This run uses the IHP SG13G2 PDK with a modified .lib file. The gates' delay, capacitance and power values were changed, so the results differ from those of the original IHP SG13G2. The other PDK files (.lef, .gds, wire RC) are unchanged.

==> src/rtl/demux_latch8.sv <==
// demux_latch8: clocked 1-of-N demultiplexer / addressable latch (74LS259 modes).
// Steers serial bit D onto one of NUM_OUT registered outputs. The address comes
// from the external bus S, or from an auto-incrementing pointer for
// serial-to-parallel capture.

// One output bit. Applies the latch/memory/demux/clear function table locally,
// given the shared strobes and whether this lane is the addressed one.
module demux_latch8_lane (
   input  logic CLK,
   input  logic RST_n,
   input  logic hit,     // this lane is the effective address
   input  logic wr,      // G_n low: write strobe
   input  logic clr,     // CLR_n low: demux/clear mode
   input  logic d,
   output logic q
);

   // A lane that is not addressed keeps its value, unless clr forces it low.
   always_ff @(posedge CLK or negedge RST_n) begin
      if (!RST_n)         q <= 1'b0;
      else if (wr && hit) q <= d;
      else if (clr)       q <= 1'b0;
   end

endmodule

module demux_latch8 #(
   parameter  int ADDR_W  = 3,
   localparam int NUM_OUT = 2 ** ADDR_W
) (
   input  logic               CLK,
   input  logic               RST_n,
   input  logic               G_n,
   input  logic               CLR_n,
   input  logic               MODE,
   input  logic [ADDR_W-1:0]  S,
   input  logic               D,
   output logic [NUM_OUT-1:0] Q,
   output logic [ADDR_W-1:0]  PTR,
   output logic               FRAME_DONE
);

   logic              wr;
   logic              clr;
   logic              ptr_wr;
   logic [ADDR_W-1:0] addr;

   assign wr     = ~G_n;
   assign clr    = ~CLR_n;
   // The pointer only moves on writes that actually use it as the address.
   assign ptr_wr = wr & MODE;
   assign addr   = MODE ? PTR : S;

   // One lane per output bit, each comparing itself against the shared address.
   for (genvar i = 0; i < NUM_OUT; i++) begin : g_lane
      demux_latch8_lane u_lane (
         .CLK   (CLK),
         .RST_n (RST_n),
         .hit   (addr == ADDR_W'(i)),
         .wr    (wr),
         .clr   (clr),
         .d     (D),
         .q     (Q[i])
      );
   end

   // Pointer: zeroed by clear mode, otherwise advances on pointer-addressed
   // writes. NUM_OUT is a power of two, so the natural overflow is the wrap.
   always_ff @(posedge CLK or negedge RST_n) begin
      if (!RST_n)          PTR <= '0;
      else if (clr && !wr) PTR <= '0;
      else if (ptr_wr)     PTR <= PTR + 1'b1;
   end

   // Frame pulse: the write that filled the last slot. Clear mode cannot
   // coincide, since it requires G_n high.
   always_ff @(posedge CLK or negedge RST_n) begin
      if (!RST_n) FRAME_DONE <= 1'b0;
      else        FRAME_DONE <= ptr_wr & (&PTR);
   end

endmodule

==> config.mk <==
export PLATFORM = ihp-sg13g2
export DESIGN_NAME = demux_latch8
export DESIGN_NICKNAME = d
export VERILOG_FILES = /design/src/rtl/demux_latch8.sv
export SDC_FILE = /design/constraint.sdc
export NUM_CORES = 1
export LEC_CHECK = 0
export BUFFER_PORTS_ARGS = -buffer_cell sg13g2_buf_2
export CORE_AREA = 20 20 83 86
export DETAILED_ROUTE_END_ITERATION = 6
export DIE_AREA = 0 0 103 106
export HOLD_SLACK_MARGIN = 0.05
export LIB_FILES = /design/modified/sg13g2_stdcell_typ_1p20V_25C.lib
export PLACE_DENSITY_LB_ADDON = 0.3
export SYNTH_ARGS = -nofsm -noshare
export SYNTH_HDL_FRONTEND = slang
export SYNTH_SLANG_ARGS = --single-unit
==> constraint.sdc <==
create_clock -name CLK -period 0.8 [get_ports CLK]
set_input_delay 0.08 -clock CLK [delete_from_list [all_inputs] [get_ports CLK]]
set_output_delay 0.08 -clock CLK [all_outputs]
set_load 0.02 [all_outputs]
==> ihp-sg13g2_excerpts/config.mk <==
# From ihp-sg13g2/config.mk (excerpt)
# The design's config.mk overrides what is set with ?=.
export DONT_USE_CELLS += \
sg13g2_lgcp_1 \
sg13g2_sighold \
sg13g2_slgcp_1 \
sg13g2_dfrbp_2
export IO_PLACER_V ?= Metal2
export IO_PLACER_H ?= Metal3
export CORE_MARGIN ?= 17.5
export PLACE_DENSITY ?= 0.65
export MIN_ROUTING_LAYER    ?= Metal2
export MAX_ROUTING_LAYER    ?= Metal5
==> ihp-sg13g2_excerpts/tech.lef <==
# From ihp-sg13g2/lef/sg13g2_tech.lef (excerpt)
LAYER Metal1
  TYPE ROUTING ;
  DIRECTION HORIZONTAL ;
  PITCH 0.42 ;
  WIDTH 0.16 ;
END Metal1
LAYER Metal2
  TYPE ROUTING ;
  DIRECTION VERTICAL ;
  PITCH 0.48 ;
  WIDTH 0.20 ;
END Metal2
LAYER Metal3
  TYPE ROUTING ;
  DIRECTION HORIZONTAL ;
  PITCH 0.42 ;
  WIDTH 0.20 ;
END Metal3
LAYER Metal4
  TYPE ROUTING ;
  DIRECTION VERTICAL ;
  PITCH 0.48 ;
  WIDTH 0.20 ;
END Metal4
LAYER Metal5
  TYPE ROUTING ;
  DIRECTION HORIZONTAL ;
  PITCH 0.42 ;
  WIDTH 0.20 ;
END Metal5
# From ihp-sg13g2/lef/sg13g2_stdcell.lef (excerpt)
SITE CoreSite
  CLASS CORE ;
  SIZE 0.48 BY 3.78 ;
END CoreSite
==> ihp-sg13g2_excerpts/setRC.tcl <==
# From ihp-sg13g2/setRC.tcl (excerpt)
# kohm/um and pF/um, for estimates until the routed wires are extracted.
set_layer_rc -layer Metal2 -resistance 2.53519E-03 -capacitance 1.69121E-04
set_layer_rc -layer Metal3 -resistance 1.54329E-03 -capacitance 1.82832E-04
set_layer_rc -layer Metal4 -resistance 6.31424E-04 -capacitance 1.66454E-04
set_layer_rc -layer Metal5 -resistance 6.84051E-04 -capacitance 8.57431E-05
set_wire_rc -signal -resistance 2.07259E-03 -capacitance 1.73072E-04
set_wire_rc -clock -resistance 2.48603E-03 -capacitance 1.44812E-04
==> ihp-sg13g2_excerpts/modified/cells.lib <==
/* modified .lib (not the original values) */
/* Excerpt of the modified library that the flow read. It holds, for a selection of cell families,
   the type with the most total area after synthesis of run 1. It also covers part of the worst
   setup path after layout of run 1. Some of that path's arcs have their delay table, with only the
   index points near the path's slews and loads. Of an arc's conditions, only those that set its
   delay on the path are kept. Further tables are examples, with their first few index points only.
   Everything else is left out. */
/* /design/modified/sg13g2_stdcell_typ_1p20V_25C.lib (modified) */
library (sg13g2_stdcell_typ_1p20V_25C) {
  delay_model : table_lookup;
  capacitive_load_unit (1,pf);
  leakage_power_unit : "1pW";
  time_unit : "1ns";
  voltage_unit : "1V";
  nom_voltage : 1.2;
  power_lut_template (POWER_7x7ds1) {
    variable_1 : input_transition_time;
    variable_2 : total_output_net_capacitance;
  }
  lu_table_template (TIMING_DELAY_7x7ds1) {
    variable_1 : input_net_transition;
    variable_2 : total_output_net_capacitance;
  }
  power_lut_template (passive_POWER_7x1ds1) {
    variable_1 : input_transition_time;
  }
  cell (sg13g2_a21o_1) {
    area : 12.7008;
    cell_leakage_power : 142.466;
    pin (X) {
      direction : "output";
      function : "((A1*A2)+B1)";
      max_capacitance : 0.3;
      timing () {
        related_pin : "A2";
        timing_sense : positive_unate;
        timing_type : combinational;
        when : "!B1";
        cell_rise (TIMING_DELAY_7x7ds1) {
          index_1 ("0.0186, 0.0966");
          index_2 ("0.001, 0.0234");
          values ( \
            "0.0990884, 0.181675", \
            "0.137956, 0.221039" \
          );
        }
      }
    }
    pin (A1) {
      direction : "input";
      capacitance : 0.00187513;
      rise_capacitance : 0.00186989;
      fall_capacitance : 0.00188038;
    }
    pin (A2) {
      direction : "input";
      capacitance : 0.00193706;
      rise_capacitance : 0.00196746;
      fall_capacitance : 0.00190666;
    }
    pin (B1) {
      direction : "input";
      capacitance : 0.00181582;
      rise_capacitance : 0.00186021;
      fall_capacitance : 0.00177144;
    }
  }
  cell (sg13g2_and2_1) {
    area : 9.072;
    cell_leakage_power : 132.106;
    pin (X) {
      direction : "output";
      function : "(A*B)";
      max_capacitance : 0.3;
      timing () {
        related_pin : "A";
        timing_sense : positive_unate;
        timing_type : combinational;
        cell_rise (TIMING_DELAY_7x7ds1) {
          index_1 ("0.0186, 0.0966");
          index_2 ("0.001, 0.0234, 0.039");
          values ( \
            "0.0497231, 0.101311, 0.134089", \
            "0.0738654, 0.126184, 0.158904" \
          );
        }
      }
      internal_power () {
        related_pin : "B";
        rise_power (POWER_7x7ds1) {
          index_1 ("0.0186, 0.0966");
          index_2 ("0.001, 0.0234, 0.039");
          values ( \
            "0.00810521, 0.00852266, 0.0085251", \
            "0.00784949, 0.00822319, 0.00832311" \
          );
        }
      }
    }
    pin (A) {
      direction : "input";
      capacitance : 0.00231373;
      rise_capacitance : 0.00231538;
      fall_capacitance : 0.00231207;
    }
    pin (B) {
      direction : "input";
      capacitance : 0.00230787;
      rise_capacitance : 0.00235644;
      fall_capacitance : 0.00225929;
    }
  }
  cell (sg13g2_buf_1) {
    area : 7.2576;
    cell_leakage_power : 112.523;
    pin (X) {
      direction : "output";
      function : "A";
      max_capacitance : 0.3;
      timing () {
        related_pin : "A";
        timing_sense : positive_unate;
        timing_type : combinational;
        cell_rise (TIMING_DELAY_7x7ds1) {
          index_1 ("0.0186, 0.0966");
          index_2 ("0.001, 0.0234");
          values ( \
            "0.0367787, 0.0853331", \
            "0.061401, 0.110429" \
          );
        }
      }
    }
    pin (A) {
      direction : "input";
      capacitance : 0.00183335;
      rise_capacitance : 0.00185711;
      fall_capacitance : 0.00180958;
    }
  }
  cell (sg13g2_dfrbpq_1) {
    area : 48.9888;
    cell_leakage_power : 821.931;
    pin (Q) {
      direction : "output";
      function : "IQ";
      max_capacitance : 0.3;
      timing () {
        related_pin : "CLK";
        timing_sense : non_unate;
        timing_type : rising_edge;
        cell_fall (TIMING_DELAY_7x7ds1) {
          index_1 ("0.0186, 0.0966, 0.174");
          index_2 ("0.0234, 0.039");
          values ( \
            "0.173568, 0.202297", \
            "0.204888, 0.23373", \
            "0.225849, 0.25466" \
          );
        }
      }
    }
    pin (CLK) {
      direction : "input";
      capacitance : 0.00252041;
      rise_capacitance : 0.00270211;
      fall_capacitance : 0.00230842;
      internal_power () {
        rise_power (passive_POWER_7x1ds1) {
          index_1 ("0.0186, 0.0966, 0.174");
          values ( \
            "0.00839557, 0.00810198, 0.00812204" \
          );
        }
      }
    }
    pin (D) {
      direction : "input";
      capacitance : 0.00129185;
      rise_capacitance : 0.00128267;
      fall_capacitance : 0.00130105;
    }
    pin (RESET_B) {
      direction : "input";
      capacitance : 0.00462886;
      rise_capacitance : 0.0046379;
      fall_capacitance : 0.00462133;
    }
    ff (IQ,IQN) {
      clear : "RESET_B'";
      clocked_on : "CLK";
      next_state : "D";
    }
  }
  cell (sg13g2_inv_1) {
    area : 5.4432;
    cell_leakage_power : 84.4243;
    pin (Y) {
      direction : "output";
      function : "!(A)";
      max_capacitance : 0.3;
      timing () {
        related_pin : "A";
        timing_sense : negative_unate;
        timing_type : combinational;
        cell_rise (TIMING_DELAY_7x7ds1) {
          index_1 ("0.0186, 0.0966, 0.174");
          index_2 ("0.001, 0.0234, 0.039");
          values ( \
            "0.0160405, 0.0662196, 0.0999469", \
            "0.0310701, 0.0993556, 0.134427", \
            "0.0385783, 0.125603, 0.164765" \
          );
        }
      }
    }
    pin (A) {
      direction : "input";
      capacitance : 0.00289612;
      rise_capacitance : 0.00294839;
      fall_capacitance : 0.00284387;
    }
  }
  cell (sg13g2_mux2_1) {
    area : 18.144;
    cell_leakage_power : 206.925;
    pin (X) {
      direction : "output";
      function : "(!S*A0)+(S*A1)";
      max_capacitance : 0.3;
      timing () {
        related_pin : "S";
        timing_sense : negative_unate;
        timing_type : combinational;
        when : "(A0 * !A1)";
        cell_rise (TIMING_DELAY_7x7ds1) {
          index_1 ("0.0186, 0.0966");
          index_2 ("0.001, 0.0234");
          values ( \
            "0.108628, 0.173716", \
            "0.139931, 0.205116" \
          );
        }
      }
      internal_power () {
        related_pin : "S";
        rise_power (POWER_7x7ds1) {
          index_1 ("0.0186, 0.0966");
          index_2 ("0.001, 0.0234, 0.039");
          values ( \
            "0.00853216, 0.00888993, 0.00891578", \
            "0.0084463, 0.00878593, 0.00884082" \
          );
        }
      }
    }
    pin (A0) {
      direction : "input";
      capacitance : 0.00219663;
      rise_capacitance : 0.00223018;
      fall_capacitance : 0.00216308;
    }
    pin (A1) {
      direction : "input";
      capacitance : 0.00227884;
      rise_capacitance : 0.00231225;
      fall_capacitance : 0.00224543;
    }
    pin (S) {
      direction : "input";
      capacitance : 0.00398974;
      rise_capacitance : 0.00402631;
      fall_capacitance : 0.00395318;
    }
  }
  cell (sg13g2_nand2_1) {
    area : 7.2576;
    cell_leakage_power : 90.9951;
    pin (Y) {
      direction : "output";
      function : "!(A*B)";
      max_capacitance : 0.3;
      timing () {
        related_pin : "B";
        timing_sense : negative_unate;
        timing_type : combinational;
        cell_fall (TIMING_DELAY_7x7ds1) {
          index_1 ("0.0186, 0.0966");
          index_2 ("0.001, 0.0234, 0.039");
          values ( \
            "0.0276981, 0.101258, 0.151569", \
            "0.0471586, 0.130397, 0.181327" \
          );
        }
      }
    }
    pin (A) {
      direction : "input";
      capacitance : 0.00245304;
      rise_capacitance : 0.00248849;
      fall_capacitance : 0.00241759;
    }
    pin (B) {
      direction : "input";
      capacitance : 0.0025314;
      rise_capacitance : 0.00263163;
      fall_capacitance : 0.00243117;
    }
  }
  cell (sg13g2_nor2b_1) {
    area : 9.072;
    pin (Y) {
      direction : "output";
      function : "!(A+!B_N)";
      max_capacitance : 0.3;
      timing () {
        related_pin : "A";
        timing_sense : negative_unate;
        timing_type : combinational;
        cell_rise (TIMING_DELAY_7x7ds1) {
          index_1 ("0.0186, 0.0966");
          index_2 ("0.001, 0.0234, 0.039");
          values ( \
            "0.0324962, 0.154641, 0.237596", \
            "0.0535938, 0.187091, 0.270152" \
          );
        }
      }
    }
    pin (A) {
      direction : "input";
      capacitance : 0.00309889;
      rise_capacitance : 0.00317722;
      fall_capacitance : 0.00302055;
    }
    pin (B_N) {
      direction : "input";
      capacitance : 0.00240189;
      rise_capacitance : 0.0024339;
      fall_capacitance : 0.00236988;
    }
  }
  cell (sg13g2_nor3_1) {
    area : 9.072;
    cell_leakage_power : 135.97;
    pin (Y) {
      direction : "output";
      function : "!(A+B+C)";
      max_capacitance : 0.3;
    }
    pin (A) {
      direction : "input";
      capacitance : 0.00319164;
      rise_capacitance : 0.00314834;
      fall_capacitance : 0.00323493;
    }
    pin (B) {
      direction : "input";
      capacitance : 0.0032036;
      rise_capacitance : 0.00319341;
      fall_capacitance : 0.00321379;
    }
    pin (C) {
      direction : "input";
      capacitance : 0.00307269;
      rise_capacitance : 0.00315475;
      fall_capacitance : 0.00299062;
    }
  }
  cell (sg13g2_o21ai_1) {
    area : 9.072;
    cell_leakage_power : 202.624;
    pin (Y) {
      direction : "output";
      function : "!((A1+A2)*B1)";
      max_capacitance : 0.3;
      timing () {
        related_pin : "A1";
        timing_sense : negative_unate;
        timing_type : combinational;
        cell_rise (TIMING_DELAY_7x7ds1) {
          index_1 ("0.0186, 0.0966, 0.174");
          index_2 ("0.001, 0.0234");
          values ( \
            "0.051468, 0.172193", \
            "0.0734182, 0.197145", \
            "0.0876907, 0.218499" \
          );
        }
      }
    }
    pin (A1) {
      direction : "input";
      capacitance : 0.00320297;
      rise_capacitance : 0.00329097;
      fall_capacitance : 0.00311497;
    }
    pin (A2) {
      direction : "input";
      capacitance : 0.00317357;
      rise_capacitance : 0.00335116;
      fall_capacitance : 0.00299598;
    }
    pin (B1) {
      direction : "input";
      capacitance : 0.00304915;
      rise_capacitance : 0.00313464;
      fall_capacitance : 0.00296366;
    }
  }
  cell (sg13g2_xnor2_1) {
    area : 14.5152;
    cell_leakage_power : 286.307;
    pin (Y) {
      direction : "output";
      function : "!(A^B)";
      max_capacitance : 0.3;
      timing () {
        related_pin : "A";
        timing_sense : non_unate;
        timing_type : combinational;
        cell_rise (TIMING_DELAY_7x7ds1) {
          index_1 ("0.0186, 0.0966, 0.174");
          index_2 ("0.001, 0.0234");
          values ( \
            "0.0467806, 0.160317", \
            "0.0704665, 0.187981", \
            "0.0851806, 0.211876" \
          );
        }
      }
    }
    pin (A) {
      direction : "input";
      capacitance : 0.00416012;
      rise_capacitance : 0.00418469;
      fall_capacitance : 0.00413556;
    }
    pin (B) {
      direction : "input";
      capacitance : 0.00376535;
      rise_capacitance : 0.00378111;
      fall_capacitance : 0.00374959;
    }
  }
}
The following results are with the modified .lib, not the original.
# == Cells and area after synthesis of run 1, for the excerpt's cell types ==
# synth_cell_usage
cell,count,area_um2
dfrbpq_1,12,587.9
mux2_1,8,145.2
and2_1,8,72.6
buf_1,9,65.3
nand2_1,7,50.8
o21ai_1,5,45.4
xnor2_1,3,43.5
nor3_1,2,18.1
inv_1,3,16.3
a21o_1,1,12.7
nor2b_1,1,9.1
types not in the excerpt (9),15,185.0
all cells,74,1251.9

# == Worst setup path after layout of run 1, arc by arc ==
# Extracted parasitics: loads include the wires, and delays are computed at the effective capacitance, not at the whole load.
# layout_path_start
kind,register to register
launch_clock_arrival_ns,0.1134
# layout_path_arcs
cell,pins,edge_in_out,wire_delay_in_ns,input_slew_ns,fanout,load_cap_pF,arc_delay_ns
dfrbpq_1,CLK -> Q,rise -> fall,0.0000,0.0452,7,0.0291,0.1943
nor2b_1,A -> Y,fall -> rise,0.0006,0.0786,2,0.0079,0.0891
a21o_1,A2 -> X,rise -> rise,0.0001,0.0823,2,0.0066,0.1517
nand2_1,B -> Y,rise -> fall,0.0001,0.0485,1,0.0084,0.0607
mux2_1,S -> X,fall -> rise,0.0001,0.0524,1,0.0015,0.1237
# layout_capture
arrival_time_ns,0.7337
required_ns,0.8194
slack_ns,0.0856

The following results are with the modified .lib, not the original.
==> results of run 1 <==
layout make-up:
class,count,area (um2)
multi-input cells,48,535
clock buffers,3,27.2
fillers,251,2400
flip-flops and latches,12,588
inverters,3,16.3
repair buffers,24,210
how the worst min path moves through the flow:
stage           from  depth (start not counted)          to  slack [ps]
3_5_place_dp   CLR_n                          3      PTR[1]         240
5_1_grt        CLR_n                          3      PTR[0]         120
2_1_floorplan  RST_n                          0  FRAME_DONE         160
3_3_place_gp   CLR_n                          3      PTR[2]         230
6_report       CLR_n                          3      PTR[1]         110
4_1_cts        CLR_n                          3      PTR[1]         110
layout by cell type (no fill, tap or decap), types with 2 or more instances in the layout:
| cell | n |
|---|---|
| buf_2 | 23 |
| dfrbpq_1 | 12 |
| o21ai_1 | 5 |
| mux2_1 | 8 |
| xnor2_1 | 3 |
| nand3_1 | 4 |
| nor3_1 | 2 |
| inv_1 | 3 |
| and2_1 | 8 |
| buf_1 | 4 |
| nand2_1 | 7 |
| nand2b_1 | 3 |
per-layer routing:
metal   vias up  wire length, um  track usage
Metal1      276                -            -
Metal2      220              978       0.0593
Metal3        0             1140       0.0563
Metal4        0                0            0
Metal5        -                0            0
flip-flops by register name, indices dropped and copies added, names as in the netlist:
name             count
g_lane.u_lane.q      8
PTR                  3
FRAME_DONE           1
per-stage QoR:
stage / worst slack (ps) / hold slack [ps]
floorplan: 115 / 161
global placement: 110 / 232
detailed placement: 104 / 235
finish: 85.7 / 115
global route: 43.3 / 118
CTS: 91.6 / 113
power by group through the flow:
| stage | combinational [uW] | sequential [uW] | clock [uW] |
|---|---|---|---|
| finish | 196 | 689 | 159 |
| global route | 216 | 692 | 191 |
| CTS | 201 | 689 | 163 |
| detailed placement | 201 | 697 | 0 |
| global placement | 199 | 697 | 0 |
| floorplan | 130 | 704 | 0 |
kinds of logic (layout without fill, tap and decap cells):
kind of cell	count (synthesis)	count (layout)	share of synthesized area
buffers and inverters	14	30	0.103
AO/OA/AOI/OAI	7	7	0.0550
flip-flops	12	12	0.470
multiplexers	9	9	0.132
AND/OR/NAND/NOR	29	29	0.206
XOR/XNOR	3	3	0.0348
worst max-delay path: stages, from the launching register on:
cell and delay, ps:
dfrbpq_1 190, nor2b_1 90, a21o_1 150, nand2_1 60, mux2_1 120
==> results_dict.tcl, run 1 <==
set metrics [dict create \
    syn_inst 74 \
    setup_viol 0 \
    max-vdd-ir-drop_uv 5750 \
    finClkSkew_ps 2.03 \
    portBuffers 20 \
    critPathMaxFanout 7 \
    fin_crit_ps 714 \
    cap_viol_max_count 0 \
    ys_seq_elements 12 \
    period_share 0.893 \
    tritoncts "built" \
    swShare 0.223 \
    path_class "reg2reg" \
    cts_made_buffers 3 \
    initial_core_util 0.332 \
    crit_start "PTR[0]" \
    powerDensity_mw_per_mm2 759 \
    drc 0 \
    drt_pass1_iterations 4 \
    p_seq_frac 0.660 \
    placed_cell_area_mm2 0.00135 \
    die_y_um 106 \
    grt_pass1_wl_mm 3.41 \
    clockPowerShare 0.152 \
    drive_gt1_frac 0.289 \
    power_frac_comb 0.188 \
    hp-class "in2reg" \
    coreArea_mm2 0.00377 \
    worstPathArrival_ps 730 \
    ys.flop_type "dfrbpq_1" \
    rr_startpoint "PTR[0]" \
    clockBufferDepth 2 \
    wirelength_mm 2.12 \
    dp_cells 87 \
    ys_seq_area_frac 0.470 \
    worst_pin_slew_ps 133 \
    hpwl_mm 1.79 \
    yosys.area.top_type "dfrbpq_1" \
    cts_setup_buffers 0 \
    synthesis.area_mm2 0.00125 \
    hold_buffers 0 \
    crit_required_ps 820 \
    status "finished, final reports clean" \
    tns_ps 0 \
    synth_common_cells "dfrbpq_1, buf_1, and2_1, mux2_1, nand2_1" \
    avgRoutedWirePerCell_um 23.5 \
    grt_overflow 0 \
    place_congestion 0.514 \
    dieArea_mm2 0.0109 \
    antenna_found_initial 0 \
    nets 101 \
    synth_warnings 1 \
    cts_num_sinks 12 \
    via_count 496 \
    final_area_mm2 0.00138 \
    cp-endpoint "g_lane[0].u_lane.q" \
    reg2reg_depth 4 \
    power.total_uw 1040 \
    taps 0 \
    ant_nets 0 \
    ioPinCount 21 \
    switching_power_uw 233 \
    end_kind "flip-flop" \
    crit_path_start_kind "flip-flop" \
    drtIter0Drc 10 \
    finalHoldViolations 0 \
    area_growth_pct 10.0 \
    clk_pin_slew_ps 50 \
    max-slew-margin-rel 0.947 \
    fp.dieW_um 103 \
    yosys.cell_count.top_type "dfrbpq_1" \
    worstSkewPairLatency_ps 110 \
    ys_top_cells_by_area "dfrbpq_1, mux2_1, and2_1" \
    cts-root-buf "buf_2" \
    rsz0062_at_grt "no" \
    final_cell_count_no_fill 90 \
    syn_nets 83 \
    synth_top_area_frac 0.470 \
    vias_per_cell 5.51 \
    p_int_uw 811 \
    htreeDepth 1 \
    rows 16 \
    reg2reg_to "g_lane[0].u_lane.q" \
    cts-resized-gates 0 \
    postSynthAreaPerCell_um2 16.9 \
    leakagePower_uw 0.177 \
    fmax_mhz 1400 \
    grt.total_usage 0.0289 \
    n_antenna_cell 0 \
    yosysUniqueCellTypes 20 \
    drv_fanout 0 \
    grt_start_max_net_pins 9 \
    maxSlewViolCount 0 \
    grt_pass1_vias 583 \
    postLayoutCoreUtil 0.365 \
    rrSetupSlack_ps 90 \
]
Power figures use the tool's default switching activity.
==> inputs of run 2 (changes only) <==
- clock period: 0.8 -> 0.81 ns (I/O delays scaled with it)
The following results are with the modified .lib, not the original.
==> run 2 against run 1 <==
Clock power decreased by 3%. Count of clock-buffer cells in the layout stayed put. Sequential power is 1% lower. Die area unchanged. Final cell count stayed put. Power shrank 1.4%. Sequential share of layout area stayed put. Largest cell class unchanged. Setup slack better by 22 ps. Largest power group unchanged.
==> results_dict.tcl, run 2 (synthesis gave the netlist of run 1 again) <==
set metrics [dict create \
    clk_pin_slew_ps 40 \
    cap_viol_max_count 0 \
    leakagePower_uw 0.177 \
    final_common_cell "buf_2" \
    cts-root-buf "buf_2" \
    max-slew-margin-rel 0.949 \
    drt_pass1_iterations 2 \
    holdWs_ps 113 \
    max-vdd-ir-drop_uv 4670 \
    fp.dieW_um 103 \
    wirelength_mm 2.08 \
    finClkSkew_ps 2.40 \
    clockBufferDepth 2 \
    fmax_mhz 1420 \
    critPathMaxFanout 7 \
    antenna_found_initial 0 \
    dieArea_mm2 0.0109 \
    ant_nets 0 \
    worstPathArrival_ps 720 \
    worst_pin_slew_ps 128 \
    status "finished, final reports clean" \
    tns_ps 0 \
    maxSlewViolCount 0 \
    power.total_uw 1030 \
    hpwl_mm 1.77 \
    n_antenna_cell 0 \
    crit_required_ps 830 \
    setup_viol 0 \
    drv_fanout 0 \
    cts-resized-gates 0 \
    grt_pass1_vias 578 \
    hold_buffers 0 \
    cts_setup_buffers 0 \
    nets 101 \
    top_regs "g_lane.u_lane.q x8, PTR x3, FRAME_DONE x1" \
    rsz0062_at_grt "no" \
    grt.total_usage 0.0283 \
    largest_reg_flops 8 \
    htreeDepth 1 \
    drive_gt1_frac 0.289 \
    tritoncts "built" \
    crit_path_start_kind "flip-flop" \
    worstSkewPairLatency_ps 110 \
    path_class "reg2reg" \
    grt_overflow 0 \
    grt_start_max_net_pins 9 \
    area_growth_pct 10.0 \
    route.metal4.wl_um 0 \
    portBuffers 20 \
    metal2Wirelength_um 984 \
    grt_pass1_wl_mm 3.34 \
    die_y_um 106 \
    end_kind "flip-flop" \
    mostFrequentLayoutCells "buf_2, dfrbpq_1, and2_1, mux2_1, nand2_1" \
    metal3_length_mm 1.10 \
    ioPinCount 21 \
    place_congestion 0.514 \
    max_flop_register "g_lane.u_lane.q" \
    period_share 0.867 \
    rows 16 \
    avgRoutedWirePerCell_um 23.1 \
    coreArea_mm2 0.00377 \
    taps 0 \
    drc 0 \
    drtIter0Drc 9 \
    finalHoldViolations 0 \
    via_count 500 \
    fin_crit_ps 702 \
    vias_per_cell 5.56 \
    hp-class "in2reg" \
    cts_num_sinks 12 \
    initial_core_util 0.332 \
    powerDensity_mw_per_mm2 748 \
    cts_made_buffers 3 \
]
## run 2: cell counts in the layout (fill, tap and decap cells not counted)
Identical to the previous run, type by type.
## run 2: layout make-up
cell class / count / area [um2]
clock buffers: 3 / 27.2
repair buffers: 24 / 210
inverters: 3 / 16.3
flip-flops and latches: 12 / 588
fillers: 248 / 2400
multi-input cells: 48 / 535
## run 2: path summary, 6_finish.rpt
check / from / to / slack (ps) / depth (start not counted)
worst min register to register: PTR[2] / PTR[2] / 260 / 2
worst max register to register: PTR[0] / g_lane[2].u_lane.q / 110 / 4
max in group asynchronous: RST_n / g_lane[6].u_lane.q / 510 / 2
worst max-delay path: PTR[0] / g_lane[2].u_lane.q / 110 / 4
worst min-delay path: CLR_n / PTR[1] / 110 / 3
min in group asynchronous: RST_n / PTR[1] / 130 / 1
## run 2: per-stage QoR
| stage | setup slack [ps] | util | cell area (um2) | cells |
|---|---|---|---|---|
| 3_5_place_dp | 123 | 0.358 | 1350 | 87 |
| 6_report | 108 | 0.365 | 1380 | 90 |
| 3_3_place_gp | 120 | 0.358 | 1350 | 87 |
| 4_1_cts | 108 | 0.365 | 1380 | 90 |
| 5_1_grt | 54.6 | 0.365 | 1380 | 90 |
| 2_1_floorplan | 125 | - | 1250 | 74 |
## run 2: metal layers
layer | GRT usage | part of all wire
Metal2 | 0.0611 | 0.47
Metal3 | 0.0530 | 0.53
Metal4 | 0 | 0
Metal5 | 0 | 0
## run 2: power by group
group / switching, uW / internal [uW] / total, uW
combinational: 102 / 91.8 / 194
sequential: 26.1 / 655 / 681
clock: 100 / 54.7 / 155
## run 2: critical path, stage by stage (launching register included)
cell	delay (ps)
dfrbpq_1	210
nor2b_1	60
a22oi_1	120
nand2b_1	80
mux2_1	140
==> inputs of run 3 (changes only) <==
- REMOVE_ABC_BUFFERS: default -> 1
The following results are with the modified .lib, not the original.
==> run 3 against run 2 <==
Cell area unchanged. First-iteration DRC count increased to 2.9 times the previous value. Global-route usage increased by 0.13 points. Count of clock-buffer cells in the layout unchanged. Critical endpoint is now g_lane[6].u_lane.q. Clock skew increased by 1.2 ps.
==> results_dict.tcl, run 3 (synthesis gave the netlist of run 1 again) <==
set metrics [dict create \
    status "finished, final reports clean" \
    mostFrequentLayoutCells "buf_2, dfrbpq_1, and2_1, mux2_1, nand2_1" \
    initial_core_util 0.332 \
    setup_viol 0 \
    route.metal4.wl_um 0 \
    drc 0 \
    grt_start_max_net_pins 9 \
    dpl_worst_slack_ps 119 \
    place_congestion 0.498 \
    worst_pin_slew_ps 153 \
    taps 0 \
    fp.dieW_um 103 \
    vias_per_cell 5.47 \
    power.total_uw 1040 \
    power_frac_comb 0.188 \
    dieArea_mm2 0.0109 \
    hp-start "CLR_n" \
    max-vdd-ir-drop_uv 2900 \
    fmax_mhz 1410 \
    portBuffers 20 \
    min_path_cells 3 \
    metal2Wirelength_mm 1.08 \
    area_growth_pct 10.0 \
    tritoncts "built" \
    leakagePower_uw 0.175 \
    rr_startpoint "PTR[0]" \
    path_class "reg2reg" \
    powerDensity_mw_per_mm2 753 \
    tns_ps 0 \
    worstSkewPairLatency_ps 120 \
    via_count 492 \
    ioPinCount 21 \
    critPathMaxFanout 7 \
    min_to "PTR[2]" \
    clockPowerShare 0.156 \
    antenna_found_initial 0 \
    clockBufferDepth 2 \
    htreeDepth 1 \
    switching_power_uw 236 \
    cts-resized-gates 0 \
    drt_pass1_iterations 4 \
    finalHoldViolations 0 \
    drtIter0Drc 26 \
    cts_num_sinks 12 \
    rsz0062_at_grt "no" \
    cts_made_buffers 3 \
    p_seq_frac 0.656 \
    die_y_um 106 \
    largest_reg_flops 8 \
    crit_path_start_kind "flip-flop" \
    path_cells "nor2b_1, a22oi_1, nand2b_1, mux2_1" \
    cp_top_family "flip-flops" \
    max-slew-margin-rel 0.939 \
    nets 101 \
    cap_viol_max_count 0 \
    worstPathArrival_ps 730 \
    finClkSkew_ps 3.59 \
    clk_pin_slew_ps 50 \
    reg2reg_to "g_lane[6].u_lane.q" \
    crit_required_ps 830 \
    max_stage_delay_ps 210 \
    rows 16 \
    path_depth 4 \
    fin_crit_ps 710 \
    grt_overflow 0 \
    cts_setup_buffers 0 \
    coreArea_mm2 0.00377 \
    wirelength_mm 2.14 \
    grt_pass1_wl_mm 3.42 \
    rrSetupSlack_ps 100 \
    p_int_uw 801 \
    final_common_cell "buf_2" \
    drive_gt1_frac 0.289 \
    drv_fanout 0 \
    swShare 0.227 \
    crit_start "PTR[0]" \
    hpwl_mm 1.80 \
    cts-root-buf "buf_2" \
    postLayoutCoreUtil 0.365 \
    reg2reg_depth 4 \
    maxSlewViolCount 0 \
    avgRoutedWirePerCell_um 23.7 \
    n_antenna_cell 0 \
    hp-class "in2reg" \
    hold_buffers 0 \
    top_regs "g_lane.u_lane.q x8, PTR x3, FRAME_DONE x1" \
    crit_buf_inv 0 \
    ant_nets 0 \
    end_kind "flip-flop" \
    grt_pass1_vias 545 \
    metal3_length_mm 1.06 \
    max_flop_register "g_lane.u_lane.q" \
    period_share 0.877 \
    slowest_stage "dfrbpq_1" \
    worst_slack_ps 99.5 \
    grt.total_usage 0.0297 \
]
## run 3: cell counts in the layout (fill, tap and decap cells not counted)
No cell type changed its count.
## run 3: worst register-to-register path, stage delays in order (launching register included)
cell	delay, ps
dfrbpq_1	210
nor2b_1	60
a22oi_1	130
nand2b_1	80
mux2_1	140
## run 3: routing by layer
metal,GRT usage,vias to the layer above,share of wire
Metal5,0,-,0
Metal4,0,0,0
Metal3,0.0546,0,0.49
Metal2,0.0653,216,0.51
Metal1,-,276,-
## run 3: power groups by stage
stage               logic (uW)  registers (uW)  clock network [uW]
global placement           197             686                   0
global route               217             685                 180
detailed placement         197             689                   0
CTS                        199             680                 167
floorplan                 93.0             710                   0
finish                     195             680                 161
## run 3: cell type report
type / instances / area (um2)
clock buffers: 3 / 27.2
fillers: 262 / 2400
inverters: 3 / 16.3
multi-input cells: 48 / 535
flip-flops and latches: 12 / 588
repair buffers: 24 / 210
## run 3: through the flow
step / hold WS, ps / cell area (um2) / cells
after CTS: 105 / 1380 / 90
after detailed placement: 233 / 1350 / 87
final: 107 / 1380 / 90
after global routing: 112 / 1380 / 90
after global placement: 230 / 1350 / 87
after floorplan: 131 / 1140 / 63
## run 3: worst max-delay path by stage
stage,to,slack (ps)
after detailed placement,g_lane[2].u_lane.q,120
after CTS,g_lane[2].u_lane.q,100
after global routing,g_lane[2].u_lane.q,60
final,g_lane[6].u_lane.q,100
after floorplan,g_lane[6].u_lane.q,130
after global placement,g_lane[4].u_lane.q,120
